## config.mk

```make
export PLATFORM = ihp-sg13g2
export DESIGN_NAME = decode_stage
export DESIGN_NICKNAME = d
export VERILOG_FILES = /design/src/rtl/decode_stage.sv
export SDC_FILE = /design/constraint.sdc
export NUM_CORES = 1
export LEC_CHECK = 0
export BUFFER_PORTS_ARGS = -buffer_cell sg13g2_buf_2
export CORE_MARGIN = 17
export CORE_UTILIZATION = 40
export CTS_CLUSTER_SIZE = 6
export DETAILED_ROUTE_END_ITERATION = 6
export GPL_ROUTABILITY_DRIVEN = 0
export PLACE_DENSITY = 0.71
export RECOVER_POWER = 50
export SLEW_MARGIN = 10
export SYNTH_ARGS = -nofsm -noshare
export SYNTH_HDL_FRONTEND = slang
export SYNTH_SLANG_ARGS = --single-unit
```

## constraint.sdc

```tcl
create_clock -name clk -period 2.2 [get_ports clk]
set_clock_uncertainty 0.05 [all_clocks]
set_input_delay 0 -clock clk [delete_from_list [all_inputs] [get_ports clk]]
set_output_delay 0 -clock clk [all_outputs]
set_load 0.02 [all_outputs]
```

## src/rtl/decode_stage.sv

```systemverilog
// decode_stage: registered instruction-decode stage between fetch and execute.
// The stage accepts instr/pcPlus4 over a valid/ready handshake. One cycle later
// it presents a decoded control bundle from a single output register.
// Ports:
//   clk, reset          rising-edge clock, synchronous active-high reset
//   flush               kill the held bundle and block input this cycle
//   inValid/inReady     fetch-side handshake; instr (32b), pcPlus4 (XLEN)
//   outValid/outReady   execute-side handshake
//   rs, rt, rd, regWAddr, op, pcSrcCtrl, regDInCtrl, regWe, dmWe, bneCtrl,
//   aluBSrcCtrl, imm, jAddr, pcPlus4Out, illegal   registered decoded bundle
//   stall               combinational load-use interlock
module decode_stage #(
  parameter int XLEN           = 32,
  parameter bit ENABLE_EXT     = 1'b1,
  parameter bit ZERO_EXT_LOGIC = 1'b1,
  parameter int LINK_REG       = 31
) (
  input  logic            clk,
  input  logic            reset,
  input  logic            flush,
  input  logic            inValid,
  output logic            inReady,
  input  logic [31:0]     instr,
  input  logic [XLEN-1:0] pcPlus4,
  output logic            outValid,
  input  logic            outReady,
  output logic [4:0]      rs,
  output logic [4:0]      rt,
  output logic [4:0]      rd,
  output logic [4:0]      regWAddr,
  output logic [2:0]      op,
  output logic [1:0]      pcSrcCtrl,
  output logic [1:0]      regDInCtrl,
  output logic            regWe,
  output logic            dmWe,
  output logic            bneCtrl,
  output logic            aluBSrcCtrl,
  output logic [XLEN-1:0] imm,
  output logic [25:0]     jAddr,
  output logic [XLEN-1:0] pcPlus4Out,
  output logic            illegal,
  output logic            stall
);

  localparam logic [2:0] OP_ADD = 3'd0, OP_SUB = 3'd1, OP_XOR = 3'd2, OP_SLT = 3'd3;
  localparam logic [2:0] OP_AND = 3'd4, OP_NOR = 3'd6, OP_OR = 3'd7;
  localparam logic [1:0] PC_J = 2'd1, PC_JR = 2'd2, PC_BR = 2'd3;
  localparam logic [1:0] RD_DM = 2'd1, RD_LINK = 2'd2;
  localparam logic [4:0] LINK_ADDR = 5'(LINK_REG);

  logic [5:0] opcode, funct;
  logic [4:0] in_rs, in_rt, in_rd;
  assign opcode = instr[31:26];
  assign funct  = instr[5:0];
  assign in_rs  = instr[25:21];
  assign in_rt  = instr[20:16];
  assign in_rd  = instr[15:11];

  // Decoded bundle for the incoming instruction
  logic [2:0] op_next;
  logic [1:0] pcsrc_next, regdin_next;
  logic       regwe_next, dmwe_next, bne_next, alub_next, illegal_next;
  logic [4:0] waddr_next;
  logic [XLEN-1:0] imm_next, imm_sext, imm_zext;

  generate
    if (XLEN > 16) begin : g_imm_wide
      assign imm_sext = {{(XLEN-16){instr[15]}}, instr[15:0]};
      assign imm_zext = {{(XLEN-16){1'b0}}, instr[15:0]};
    end else begin : g_imm_narrow
      assign imm_sext = instr[15:0];
      assign imm_zext = instr[15:0];
    end
  endgenerate

  // Only the logical immediates (ANDI/ORI/XORI) may be zero-extended.
  assign imm_next = (ZERO_EXT_LOGIC && (opcode == 6'h0c || opcode == 6'h0d || opcode == 6'h0e))
                    ? imm_zext : imm_sext;

  always_comb begin
    op_next      = OP_ADD;
    pcsrc_next   = 2'd0;
    regdin_next  = 2'd0;
    regwe_next   = 1'b0;
    dmwe_next    = 1'b0;
    bne_next     = 1'b0;
    alub_next    = 1'b0;
    waddr_next   = 5'd0;
    illegal_next = 1'b0;
    case (opcode)
      6'h23: begin alub_next = 1'b1; regwe_next = 1'b1; regdin_next = RD_DM; waddr_next = in_rt; end
      6'h2b: begin alub_next = 1'b1; dmwe_next = 1'b1; end
      6'h02: pcsrc_next = PC_J;
      6'h03: begin pcsrc_next = PC_J; regwe_next = 1'b1; regdin_next = RD_LINK; waddr_next = LINK_ADDR; end
      6'h04, 6'h05: begin op_next = OP_SUB; pcsrc_next = PC_BR; bne_next = opcode[0]; end
      6'h08: begin alub_next = 1'b1; regwe_next = 1'b1; waddr_next = in_rt; end
      6'h0e: begin op_next = OP_XOR; alub_next = 1'b1; regwe_next = 1'b1; waddr_next = in_rt; end
      6'h0a, 6'h0c, 6'h0d: begin
        alub_next  = 1'b1;
        regwe_next = 1'b1;
        waddr_next = in_rt;
        op_next    = (opcode == 6'h0a) ? OP_SLT : (opcode == 6'h0c) ? OP_AND : OP_OR;
        illegal_next = !ENABLE_EXT;
      end
      6'h00: begin
        waddr_next = in_rd;
        case (funct)
          6'h08: pcsrc_next = PC_JR;
          6'h20: regwe_next = 1'b1;
          6'h22: begin op_next = OP_SUB; regwe_next = 1'b1; end
          6'h2a: begin op_next = OP_SLT; regwe_next = 1'b1; end
          6'h24: begin op_next = OP_AND; regwe_next = 1'b1; illegal_next = !ENABLE_EXT; end
          6'h25: begin op_next = OP_OR;  regwe_next = 1'b1; illegal_next = !ENABLE_EXT; end
          6'h26: begin op_next = OP_XOR; regwe_next = 1'b1; illegal_next = !ENABLE_EXT; end
          6'h27: begin op_next = OP_NOR; regwe_next = 1'b1; illegal_next = !ENABLE_EXT; end
          6'h09: begin
            pcsrc_next = PC_JR; regdin_next = RD_LINK; regwe_next = 1'b1;
            illegal_next = !ENABLE_EXT;
          end
          default: illegal_next = 1'b1;
        endcase
      end
      default: illegal_next = 1'b1;
    endcase
    // An illegal instruction travels down the pipe as a harmless NOP-like bundle.
    if (illegal_next) begin
      op_next     = OP_ADD;
      pcsrc_next  = 2'd0;
      regdin_next = 2'd0;
      regwe_next  = 1'b0;
      dmwe_next   = 1'b0;
      bne_next    = 1'b0;
      alub_next   = 1'b0;
      waddr_next  = 5'd0;
    end
    // $zero is never written.
    if (waddr_next == 5'd0) regwe_next = 1'b0;
  end

  // Output register
  logic            valid_reg, regwe_reg, dmwe_reg, bne_reg, alub_reg, illegal_reg;
  logic [4:0]      rs_reg, rt_reg, rd_reg, waddr_reg;
  logic [2:0]      op_reg;
  logic [1:0]      pcsrc_reg, regdin_reg;
  logic [XLEN-1:0] imm_reg, pc_reg;
  logic [25:0]     jaddr_reg;

  // Load-use hazard: the held bundle is a load whose destination the incoming
  // instruction reads. J/JAL read no register; only R-type, branches and SW read rt.
  logic reads_rs, reads_rt, accept;
  assign reads_rs = (opcode != 6'h02) && (opcode != 6'h03);
  assign reads_rt = (opcode == 6'h00) || (opcode == 6'h04) || (opcode == 6'h05) || (opcode == 6'h2b);
  assign stall = inValid && valid_reg && (regdin_reg == RD_DM) && regwe_reg &&
                 ((reads_rs && in_rs == waddr_reg) || (reads_rt && in_rt == waddr_reg));
  assign inReady = !reset && (!valid_reg || outReady) && !stall && !flush;
  assign accept  = inValid && inReady;

  always_ff @(posedge clk) begin
    if (reset) begin
      valid_reg   <= 1'b0;
      rs_reg      <= '0;
      rt_reg      <= '0;
      rd_reg      <= '0;
      waddr_reg   <= '0;
      op_reg      <= OP_ADD;
      pcsrc_reg   <= '0;
      regdin_reg  <= '0;
      regwe_reg   <= 1'b0;
      dmwe_reg    <= 1'b0;
      bne_reg     <= 1'b0;
      alub_reg    <= 1'b0;
      illegal_reg <= 1'b0;
      imm_reg     <= '0;
      jaddr_reg   <= '0;
      pc_reg      <= '0;
    end else if (flush) begin
      valid_reg <= 1'b0;
    end else if (accept) begin
      valid_reg   <= 1'b1;
      rs_reg      <= in_rs;
      rt_reg      <= in_rt;
      rd_reg      <= in_rd;
      waddr_reg   <= waddr_next;
      op_reg      <= op_next;
      pcsrc_reg   <= pcsrc_next;
      regdin_reg  <= regdin_next;
      regwe_reg   <= regwe_next;
      dmwe_reg    <= dmwe_next;
      bne_reg     <= bne_next;
      alub_reg    <= alub_next;
      illegal_reg <= illegal_next;
      imm_reg     <= imm_next;
      jaddr_reg   <= instr[25:0];
      pc_reg      <= pcPlus4;
    end else if (outReady) begin
      valid_reg <= 1'b0;
    end
  end

  assign outValid    = valid_reg;
  assign rs          = rs_reg;
  assign rt          = rt_reg;
  assign rd          = rd_reg;
  assign regWAddr    = waddr_reg;
  assign op          = op_reg;
  assign pcSrcCtrl   = pcsrc_reg;
  assign regDInCtrl  = regdin_reg;
  assign regWe       = regwe_reg;
  assign dmWe        = dmwe_reg;
  assign bneCtrl     = bne_reg;
  assign aluBSrcCtrl = alub_reg;
  assign imm         = imm_reg;
  assign jAddr       = jaddr_reg;
  assign pcPlus4Out  = pc_reg;
  assign illegal     = illegal_reg;

endmodule

```

==> Yosys cells after proc, flatten, opt, wreduce, memory -nomap -nowiden <==
Index checks and enable logic that the tools add are counted.
Widths: inputs -> output; s select.
{ "word_totals": {"reg_bits": 123, "elab_cells": 107, "output_inout_bits": 125, "inputBits": 69} }
{ "classes": {"n_reduce_logical": 37, "n_eq_ne": 25, "n_mux": 28, "n_bitwise": 1} }
{ "ops": {"columns": ["op", "n"], "rows": [
  ["$eq 6x6->1 const B", 9],
  ["$eq 6x4->1 const B", 7],
  ["$mux 32", 1],
  ["$pmux 3 s6", 1],
  ["$pmux 5 s3", 1],
  ["$reduce_or 7->1", 2],
  ["$eq 6x2->1 const B", 2],
  ["$eq 6x3->1 const B", 2],
  ["$mux 1", 12],
  ["$ne 6x2->1 const B", 2],
  ["$pmux 2 s3", 2],
  ["$pmux 3 s4", 1],
  ["$logic_and 1x1->1", 11],
  ["$reduce_or 11->1", 1],
  ["$eq 5x5->1", 2],
  ["$mux 2", 5],
  ["$reduce_or 9->1", 1],
  ["$reduce_or 2->1", 4],
  ["$reduce_or 8->1", 1],
  ["$logic_or 1x1->1", 7],
  ["$logic_not 6->1", 1],
  ["$mux 3", 2],
  ["$reduce_or 6->1", 1],
  ["$logic_not 5->1", 1],
  ["other kinds (8)", 12]
]} }

==> Depth between registers and ports, before layout <==
Gate-level depths: netlist (run 1).
{ "depth": {"ltp_word": 12, "depth_mapped": 10} }

==> Worst setup path before layout (run 1) <==
No wires, ideal clock.
{ "synth_path": {"path_kind": "reg2reg", "startpoint": "reg waddr_reg[4], in the netlist regWAddr[4]", "endpoint": "reg waddr_reg[1], in the netlist regWAddr[1]", "setup_slack_ns": 0.866, "t_required_ns": 2.019, "stages_incl_launch_ff": 10, "setup_ns": 0.131, "arrival_time_ns": 1.153, "path_cell_list": "dfrbpq_1 xor2_1 nor4_1 nand4_1 nand4_1 buf_2 buf_8 buf_8 nand3_1 o21ai_1"} }
{ "synth_via": {"elab_chain_len": 9} }
{ "synth_lines": {"columns": ["item", "line", "text"], "rows": [
  ["start: declaration", "142", "logic [4:0] rs_reg, rt_reg, rd_reg, waddr_reg;"],
  ["start signal: assignment", "183", "waddr_reg <= waddr_next;"],
  ["$eq 5x5->1", "154", "((reads_rs && in_rs == waddr_reg) || (reads_rt && in_rt == waddr_reg));"],
  ["$logic_and 1x1->1", "154", null],
  ["$logic_or 1x1->1 (*)", "154", null],
  ["$logic_and 1x1->1 (*)", "153", "assign stall = inValid && valid_reg && (regdin_reg == RD_DM) && regwe_reg &&"],
  ["$logic_not 1->1 (*)", "155", "assign inReady = !reset && (!valid_reg || outReady) && !stall && !flush;"],
  ["$logic_and 1x1->1 (*) (2 in series)", "155", null],
  ["$logic_and 1x1->1 (*)", "156", "assign accept = inValid && inReady;"],
  ["$reduce_and 2->1 (no line) (*)", null, null]
]} }
Every way passes the cells marked *; elsewhere a longest branch is shown, timed or not.
A chain may end at the register's enable or synchronous reset.

==> Worst setup path after layout (run 1) <==
{ "layout_path": {"startpoint": "in instr[29]", "endpoint": "reg pc_reg[25], in the netlist pcPlus4Out[25]"} }
{ "layout_via": {"elab_chain_len": 12} }
{ "layout_lines": {"columns": ["item", "line", "text"], "rows": [
  ["start: declaration", "23", "input logic [31:0] instr,"],
  ["$eq 6x3->1 or $logic_not 6->1 (tied branches)", "152", "assign reads_rt = (opcode == 6'h00) || (opcode == 6'h04) || (opcode == 6'h05) || (opcode == 6'h2b);"],
  ["$logic_or 1x1->1 (3 in series)", "152", null],
  ["$logic_and 1x1->1", "154", null],
  ["$logic_or 1x1->1 (*)", "154", null],
  ["$logic_and 1x1->1 (*)", "153", null],
  ["$logic_not 1->1 (*)", "155", null],
  ["$logic_and 1x1->1 (*) (2 in series)", "155", null],
  ["$logic_and 1x1->1 (*)", "156", null],
  ["$reduce_and 2->1 (no line) (*)", null, null],
  ["end signal: assignment", "194", "pc_reg <= pcPlus4;"],
  ["end: declaration", "145", "logic [XLEN-1:0] imm_reg, pc_reg;"]
]} }
Marks and branches as above.

==> out/metrics.yaml, run 1 <==
outcome:
  status: "complete, but fails checks"
  violations: "max-fanout violations"
placement:
  dp_hpwl_um: 15300
  place_area_mm2: 0.00927
  port_buffers: 193
  dp_cells: 713
  post-place-ws_ns: 0.538
final_layout:
  fin_area_mm2: 0.0107
  final_cells: 804
  register_area_mm2: 0.00377
  largest_reg_flops: 32
  multi_input_comb_area_mm2: 0.00285
  drive_gt1_share_pct: 14.4
  fillers: 982
  diodes: 0
  final_common_cell: "buf_1"
  final_cell_mix: "138 x buf_1, 127 x nand2_1, 96 x buf_2"
  area_growth_pct: 44.8
  nNetsFinal: 872
clock_network:
  postCtsSetupBuffers: 0
  cts.path.max_buffers: 2
  cts.sinks: 77
  numCtsBuffers: 17
  cts_tree: "built"
  htreeDepth: 4
  path_clk_slew_ns: 0.03
  cts-root-buf: "buf_4"
  clock_latency_ns: 0.33
sta:
  maxSlewViolCount: 0
  setup_viol: 0
  whs_ns: 0.0755
  timing.final.crit_period_ns: 2.05
  tightest_slew_ns: 0.406
  fmax_mhz: 488
  maxSlewHeadroom_pct: 83.8
  drv_fanout: 1
  hold_violations: 0
  tns_ns: 0
  setup_slack_ns: 0.153
  rsz0062_at_grt: "false"
  finalCritPeriodShare_pct: 93.1
worst_setup_path:
  cp_max_fo: 8
  arrival_ns: 2.21
  start_kind: "input pin"
  crit_required_ns: 2.36
  path_class: "in2reg"
  worst_setup_path_end_kind: "flip-flop"
power_and_ir_drop:
  power_density_mw_per_mm2: 304
  seq_power_share_pct: 60.6
  power.switching_w: 0.000578
  p_clk_share_pct: 28.6
  p_sw_share_pct: 17.9
  leakagePower_nw: 515
  intPower_w: 0.00266
  comb_power_share_pct: 10.8
  peakVddDrop_mv: 3.64
synth:
  synth.area.top_cells: "dfrbpq_1 51%, nand2_1 13%, a21oi_1 8.1%"
  ys_types: 32
  ys.flop_type: "dfrbpq_1"
  syn_inst: 479
  netlist.area_leader.share_pct: 51.3
  ys_ff_latch: 77
  syn_avg_cell_area_um2: 15.4
  synth_seq_area_share_pct: 51.3
  yosys.area.top_type: "dfrbpq_1"
  syn_area_mm2: 0.00736
  yosys_warnings: 1
global_routing:
  grt_pass1_wl_um: 31400
  grt_max_degree: 17
  antenna_found_initial: 0
  grtUsageTotal_pct: 9.72
  grt-ovfl-total: 0
  first_global_vias: 4413
floorplanning:
  num_tap_cells: 0
  die_y_um: 170
  initial_core_util_pct: 41.2
  design.die.area_mm2: 0.0288
  num_io_pins: 194
  fp.dieW_um: 170
  row_count: 35
  core_mm2: 0.0178
detailed_routing:
  drt_iter0_drc: 271
  viasPerCell: 5.22
  drc_errors: 0
  firstDrtPassIters: 4
  vias: 4199
  antenna_left: 0
  routed_wl_um: 20500
  wl_per_cell_um: 25.5
run:
  max_cap_viol_count: 0
hold_path:
  hp-class: "in2reg"
## kinds of logic after synthesis
family / Yosys count / share of synthesized area [%]
xor gates and xnor gates: 9 / 1.78
and+or+nand+nor: 205 / 22.9
DFF: 77 / 51.3
other: 1 / 0.0986
buffers and inverters: 82 / 9.91
muxes: 3 / 0.740
AOI/OAI and AO/OA: 102 / 13.3
## worst max-delay path, stage by stage
cell	delay (ns)
dlygate4sd3_1	0.38
buf_2	0.10
buf_1	0.14
and3_1	0.12
mux2_1	0.14
nand4_1	0.07
nand4_1	0.36
buf_2	0.22
buf_1	0.16
nand2_1	0.07
a21oi_1	0.06
dlygate4sd3_1	0.39
## timing repair
item                      4_1_cts  5_1_grt
hold buffers                   71        0
hold endpoints to repair       71        0
resized for setup               0        0
## through the flow
step	utilization, %	total power (W)
floorplan	-	0.00214
global placement	51.9	0.00225
detailed placement	51.9	0.00226
CTS	60.7	0.00327
global route	59.7	0.00336
finish	59.7	0.00324
## power by group through the flow
stage	combinational, W	clock, W	sequential (W)
after floorplan	0.000143	0	0.00200
after global placement	0.000275	0	0.00198
after detailed placement	0.000279	0	0.00198
after CTS	0.000353	0.000952	0.00196
after global routing	0.000383	0.00101	0.00196
final	0.000351	0.000925	0.00196
## path summary, 6_finish.rpt
| path | start | endpoint | slack (ns) | cells after the start |
|---|---|---|---|---|
| worst min register to register | op[1]$_SDFFE_PP0P_ | op[1]$_SDFFE_PP0P_ | 0.24 | 2 |
| worst min-delay path | instr[26] | regWAddr[1]$_SDFFE_PP0P_ | 0.08 | 5 |
| worst max-delay path | instr[29] | pcPlus4Out[25]$_SDFFE_PP0P_ | 0.15 | 12 |
| worst max register to register | regWAddr[4]$_SDFFE_PP0P_ | pcPlus4Out[25]$_SDFFE_PP0P_ | 0.17 | 10 |
## synthesized netlist by cell type (9+ instances only)
cell      number
a21oi_1       66
a221oi_1       9
buf_1         55
buf_2         13
dfrbpq_1      77
nand2_1      127
nand3_1       15
nor2_1        13
nor2b_1       11
nor3_1         9
o21ai_1       24
xor2_1         9
## final cells by class
cell class,instances,share of cell area (%)
tie,77,5.25
inverter,6,0.307
sequential,77,35.4
clock buffer,17,3.68
multi-input combinational,319,26.7
timing repair buffer,305,28.5
clock inverter,3,0.153
## layer usage
| metal | track usage [%] | vias to the layer above | wire length, um |
|---|---|---|---|
| Metal1 | - | 2186 | - |
| Metal2 | 25.1 | 1905 | 10700 |
| Metal3 | 14.7 | 106 | 9000 |
| Metal4 | 0.253 | 2 | 756 |
| Metal5 | 0 | - | 5 |
Power figures use the tool's default switching activity.
==> run 2: changes to the inputs <==
- PLACE_DENSITY: 0.71 -> 0.74
- clock period: 2.2 -> 1.7 ns (I/O delays scaled with it)
==> run 2 against run 1 <==
Against the previous run:
- the run still ends with max-fanout violations unresolved
- setup slack got worse by 0.013 ns
- power rose by 30%
- worst hold slack got worse by 0.075 ns
- via count rose by 1.0%
- global-route usage fell by 0.19 points
- largest cell class unchanged
- design area barely moved
- sequential cell count did not move
- critical path depth fell by 4
- sequential share of layout area barely moved
==> out/metrics.yaml, run 2 (synthesis gave the netlist of run 1 again) <==
hold_path:
  holdPathStages: 4  # -1
  hp-class: "in2reg"
  worstHoldEndpoint: "imm[30]$_SDFFE_PP0P_"
  min_from: "inValid"
placement:
  port_buffers: 193  # unchanged
  post-place-ws_ns: 0.140  # -0.398 ns
  dp_hpwl_um: 15600  # +2.2%
  dp_cells: 719  # +0.84%
floorplanning:
  num_io_pins: 194  # unchanged
  initial_core_util_pct: 41.2  # unchanged
  num_tap_cells: 0  # unchanged
  fp.dieW_um: 170  # unchanged
  row_count: 35  # unchanged
  core_mm2: 0.0178  # unchanged
  design.die.area_mm2: 0.0288  # unchanged
  die_y_um: 170  # unchanged
detailed_routing:
  antenna_left: 0  # unchanged
  vias: 4242  # +1.0%
  routed_wl_um: 20100  # -1.8%
  drt-metal2-wl_um: 10600  # -1.4%
  drc_errors: 0  # unchanged
  dr_wl_metal3_um: 8860  # -1.5%
  wl_metal4_um: 686  # -9.3%
  viasPerCell: 5.26  # +0.77%
  firstDrtPassIters: 5  # +1
  wl_per_cell_um: 25.0  # -2.0%
  drt_iter0_drc: 293  # +8.1%
clock_network:
  cts.sinks: 77  # unchanged
  clock_latency_ns: 0.33  # about the same
  cts_tree: "built"
  htreeDepth: 4  # unchanged
  cts-root-buf: "buf_4"
  cts.path.max_buffers: 2  # unchanged
  numCtsBuffers: 17  # unchanged
  path_clk_slew_ns: 0.04  # about the same
final_layout:
  final_cells: 806  # +0.25%
  final_common_cell: "buf_1"
  area_growth_pct: 44.7  # about the same
  diodes: 0  # unchanged
  largest_reg_flops: 32  # unchanged
  nNetsFinal: 874  # +0.23%
  final_cell_mix: "140 x buf_1, 127 x nand2_1, 99 x buf_2"
  drive_gt1_share_pct: 15.0  # +0.58 points
sta:
  maxSlewHeadroom_pct: 87.3  # +3.6 points
  tns_ns: 0  # unchanged
  rsz0062_at_grt: "false"
  timing.final.crit_period_ns: 1.56
  drv_fanout: 1  # unchanged
  hold_violations: 0  # unchanged
  fmax_mhz: 641
  tightest_slew_ns: 0.317  # -0.0893 ns
  finalCritPeriodShare_pct: 91.8
  setup_viol: 0  # unchanged
  setup_slack_ns: 0.140  # -0.0128 ns
  maxSlewViolCount: 0  # unchanged
run:
  max_cap_viol_count: 0  # unchanged
global_routing:
  grt_max_degree: 17  # unchanged
  antenna_found_initial: 0  # unchanged
  grt-ovfl-total: 0  # unchanged
  first_global_vias: 4325  # -2.0%
  grtUsageTotal_pct: 9.53  # -0.19 points
  grt_pass1_wl_um: 30800  # -1.9%
worst_setup_path:
  r2r_end: "regWAddr[2]$_SDFFE_PP0P_"
  timing.rr.start: "regWAddr[1]$_SDFFE_PP0P_"
  start_kind: "flip-flop"
  cp_max_fo: 8  # unchanged
  worst_setup_path_end_kind: "flip-flop"
  r2r_slack_ns: 0.14  # -0.03 ns
  crit_required_ns: 1.84  # -0.52 ns
  reg2reg_depth: 8  # -2
  path_class: "reg2reg"
  arrival_ns: 1.70  # -0.51 ns
outcome:
  violations: "max-fanout violations"
  status: "complete, but fails checks"
power_and_ir_drop:
  peakVddDrop_mv: 8.32  # +130%
  leakagePower_nw: 517  # +0.23%
  power_density_mw_per_mm2: 395  # +30%
==> run 2: changes by cell type in the layout (fill, tap and decap cells not counted) <==
cell           previous run  this run
buf_2                    96        99
dlygate4sd3_1            71        67
buf_1                   138       140
buf_4                     1         2
and4_2                    0         1
and4_1                    2         1
==> run 2: worst max-delay path, cell delays in order, from the launching register on <==
cell	delay (ns)
dfrbpq_1	0.22
xor2_1	0.12
nor4_1	0.21
nand4_1	0.18
nand4_1	0.11
buf_2	0.15
buf_1	0.21
nand3_1	0.12
o21ai_1	0.06
==> run 2: power by group <==
group	internal, W	switching, W
sequential	0.00252	0.0000209
clock	0.000714	0.000495
combinational	0.000212	0.000242
==> run 2: how the worst max path moves through the flow <==
stage	to	slack (ns)	startpoint	cells after the start
5_1_grt	pcPlus4Out[29]$_SDFFE_PP0P_	0.01	regWAddr[2]$_SDFFE_PP0P_	8
2_1_floorplan	regWAddr[1]$_SDFFE_PP0P_	0.37	regWAddr[4]$_SDFFE_PP0P_	9
6_report	regWAddr[2]$_SDFFE_PP0P_	0.14	regWAddr[1]$_SDFFE_PP0P_	8
4_1_cts	rd[3]$_SDFFE_PP0P_	0.11	instr[29]	11
3_3_place_gp	regWAddr[3]$_SDFFE_PP0P_	0.21	regWAddr[1]$_SDFFE_PP0P_	8
3_5_place_dp	pcPlus4Out[22]$_SDFFE_PP0P_	0.14	regWAddr[1]$_SDFFE_PP0P_	8
==> run 2: timing repair <==
item	in CTS	in global routing
endpoints found under the hold margin	74	0
hold buffers	67	0
setup buffers	0	0
resized for setup	0	2
endpoints found under the setup margin	0	7
==> run 2: area by class of cell <==
type                       instances  area [um2]
multi-input combinational        319        2850
fill                             970        7200
sequential                        77        3770
timing repair buffer             307        3020
inverter                           6        32.7
tie                               77         559
clock inverter                     3        16.3
clock buffer                      17         392
==> run 2: stage by stage <==
stage	hold slack [ns]	area (um2)	total power (W)	util, %
finish	0.000392	10600	0.00420	59.7
global route	0.00876	10600	0.00434	59.7
detailed placement	0.0957	9320	0.00293	52.2
CTS	0.0154	10800	0.00423	60.7
floorplan	0.00814	7910	0.00277	-
global placement	0.0907	9320	0.00292	52.2
==> run 2: routing by layer <==
| layer | share of wire (%) | GRT usage, % | up-vias |
|---|---|---|---|
| Metal1 | - | - | 2195 |
| Metal2 | 53 | 24.4 | 1946 |
| Metal3 | 44 | 14.6 | 101 |
| Metal4 | 3.4 | 0.253 | 0 |
| Metal5 | 0 | 0 | - |
==> run 3: changes to the inputs <==
- clock period: 1.7 -> 1.3 ns (I/O delays scaled with it)
==> run 3 against run 2 <==
Against the previous run:
- clock-buffer cell count did not move
- clock power rose by 30%
- wire length rose by 14%
- setup slack got worse by 0.23 ns
- the run ends with max-fanout violations, negative setup slack unresolved
==> out/metrics.yaml, run 3 (synthesis gave the netlist of run 1 again) <==
worst_setup_path:
  path_class: "reg2reg"
  worst_setup_path_end_kind: "flip-flop"
  cp_max_fo: 8  # unchanged
  arrival_ns: 1.54  # -0.16 ns
  start_kind: "flip-flop"
  crit_required_ns: 1.44  # -0.40 ns
placement:
  port_buffers: 193  # unchanged
  dp_hpwl_um: 15600  # -0.14%
  post-place-ws_ns: -0.0661  # -0.206 ns
floorplanning:
  die_y_um: 170  # unchanged
  initial_core_util_pct: 41.2  # unchanged
  row_count: 35  # unchanged
  num_io_pins: 194  # unchanged
  num_tap_cells: 0  # unchanged
  design.die.area_mm2: 0.0288  # unchanged
  core_mm2: 0.0178  # unchanged
  fp.dieW_um: 170  # unchanged
global_routing:
  grtUsageTotal_pct: 9.87  # +0.34 points
  grt_pass1_wl_um: 31700  # +2.9%
  antenna_found_initial: 0  # unchanged
  grt-ovfl-total: 0  # unchanged
  first_global_vias: 4367  # +0.97%
  grt_max_degree: 17  # unchanged
final_layout:
  nNetsFinal: 905  # +3.5%
  area_growth_pct: 66.8
  final_cell_mix: "137 x buf_2, 104 x buf_1, 81 x nand2_2"
  largest_reg_flops: 32  # unchanged
  drive_gt1_share_pct: 39.4  # +24 points
  diodes: 0  # unchanged
  finish.utilization_pct: 68.8  # +9.1 points
  final_common_cell: "buf_2"
sta:
  drv_fanout: 1  # unchanged
  setup_viol: 74  # +74
  hold_violations: 0  # unchanged
  maxSlewHeadroom_pct: 89.1  # +1.8 points
  timing.final.crit_period_ns: 1.39  # -0.165 ns
  rsz0062_at_grt: "true"
  setup_slack_ns: -0.0948  # -0.235 ns
  whs_ns: 0.0292  # +0.0288 ns
  tightest_slew_ns: 0.272  # -0.0449 ns
  finalCritPeriodShare_pct: 107  # +16 points
  fmax_mhz: 717  # +12%
  maxSlewViolCount: 0  # unchanged
clock_network:
  cts.path.max_buffers: 2  # unchanged
  cts.sinks: 77  # unchanged
  cts_tree: "built"
  numCtsBuffers: 17  # unchanged
  path_clk_slew_ns: 0.04  # about the same
  cts-root-buf: "buf_4"
  htreeDepth: 4  # unchanged
  clock_latency_ns: 0.33  # about the same
detailed_routing:
  drt-metal2-wl_um: 12600  # +19%
  dr_wl_metal3_um: 9300  # +4.9%
  wl_per_cell_um: 27.5  # +10%
  viasPerCell: 5.41  # +2.9%
  routed_wl_um: 23000  # +14%
  firstDrtPassIters: 4  # -1
  drc_errors: 0  # unchanged
  antenna_left: 0  # unchanged
  wl_metal4_um: 1150  # +68%
  vias: 4532  # +6.8%
  drt_iter0_drc: 367  # +25%
outcome:
  violations: "max-fanout violations, negative setup slack"
  status: "complete, but fails checks"
hold_path:
  hp-class: "in2reg"
power_and_ir_drop:
  leakagePower_nw: 461  # -11%
  peakVddDrop_mv: 19.8  # +140%
  power_density_mw_per_mm2: 461  # +17%
run:
  max_cap_viol_count: 0  # unchanged
[run 3: final timing paths]
| kind | start | endpoint | slack (ns) | cells after the start |
|---|---|---|---|---|
| worst max-delay path | regWAddr[0]$_SDFFE_PP0P_ | pcPlus4Out[26]$_SDFFE_PP0P_ | -0.09 | 9 |
| worst min-delay path | instr[28] | pcSrcCtrl[0]$_SDFFE_PP0P_ | 0.03 | 5 |
| worst max register to register | regWAddr[0]$_SDFFE_PP0P_ | pcPlus4Out[26]$_SDFFE_PP0P_ | -0.09 | 9 |
| worst min register to register | pcPlus4Out[6]$_SDFFE_PP0P_ | pcPlus4Out[6]$_SDFFE_PP0P_ | 0.24 | 2 |
[run 3: worst max-delay path, cell delays in order (launching register included)]
cell and delay, ns:
dfrbpq_2 0.20, xor2_1 0.12, nor4_2 0.18, nand4_1 0.15, nand4_1 0.11, buf_2 0.12
buf_16 0.09, buf_8 0.08, nand2_1 0.07, a21oi_1 0.10
[run 3: metal layers]
metal | up-vias | GRT usage (%) | part of all wire [%]
Metal2 | 2096 | 26.1 | 55
Metal4 | 2 | 0.237 | 5.0
Metal3 | 174 | 14.6 | 40
Metal1 | 2260 | - | -
Metal5 | - | 0 | 0.022
[run 3: report_power, final]
part	internal (W)	total [W]	switching [W]
Clock	0.000934	0.00157	0.000635
Sequential	0.00329	0.00332	0.0000321
Combinational	0.000380	0.000764	0.000383
[run 3: cell type report]
| type | count | area (um2) |
|---|---|---|
| fill | 826 | 5570 |
| timing repair buffer | 338 | 4050 |
| sequential | 77 | 3780 |
| multi-input combinational | 319 | 3440 |
| tie | 77 | 559 |
| clock buffer | 17 | 392 |
| inverter | 6 | 32.7 |
| clock inverter | 3 | 16.3 |
[run 3: through the flow]
stage,instances,cell area (um2),setup TNS [ns],total power [W]
CTS,824,11400,-1.48,0.00558
global placement,736,9610,-0.00356,0.00384
global route,837,12300,-7.86,0.00585
floorplan,555,7920,0,0.00363
finish,837,12300,-2.21,0.00566
detailed placement,736,9610,-2.66,0.00385
[run 3: repair_timing]
| item | 4_1_cts | 5_1_grt |
|---|---|---|
| hold endpoints to repair | 71 | 0 |
| setup buffers | 3 | 13 |
| resized for setup | 61 | 135 |
| endpoints found under the setup margin | 76 | 79 |
| pin swaps | 40 | 60 |
| hold buffers | 65 | 0 |
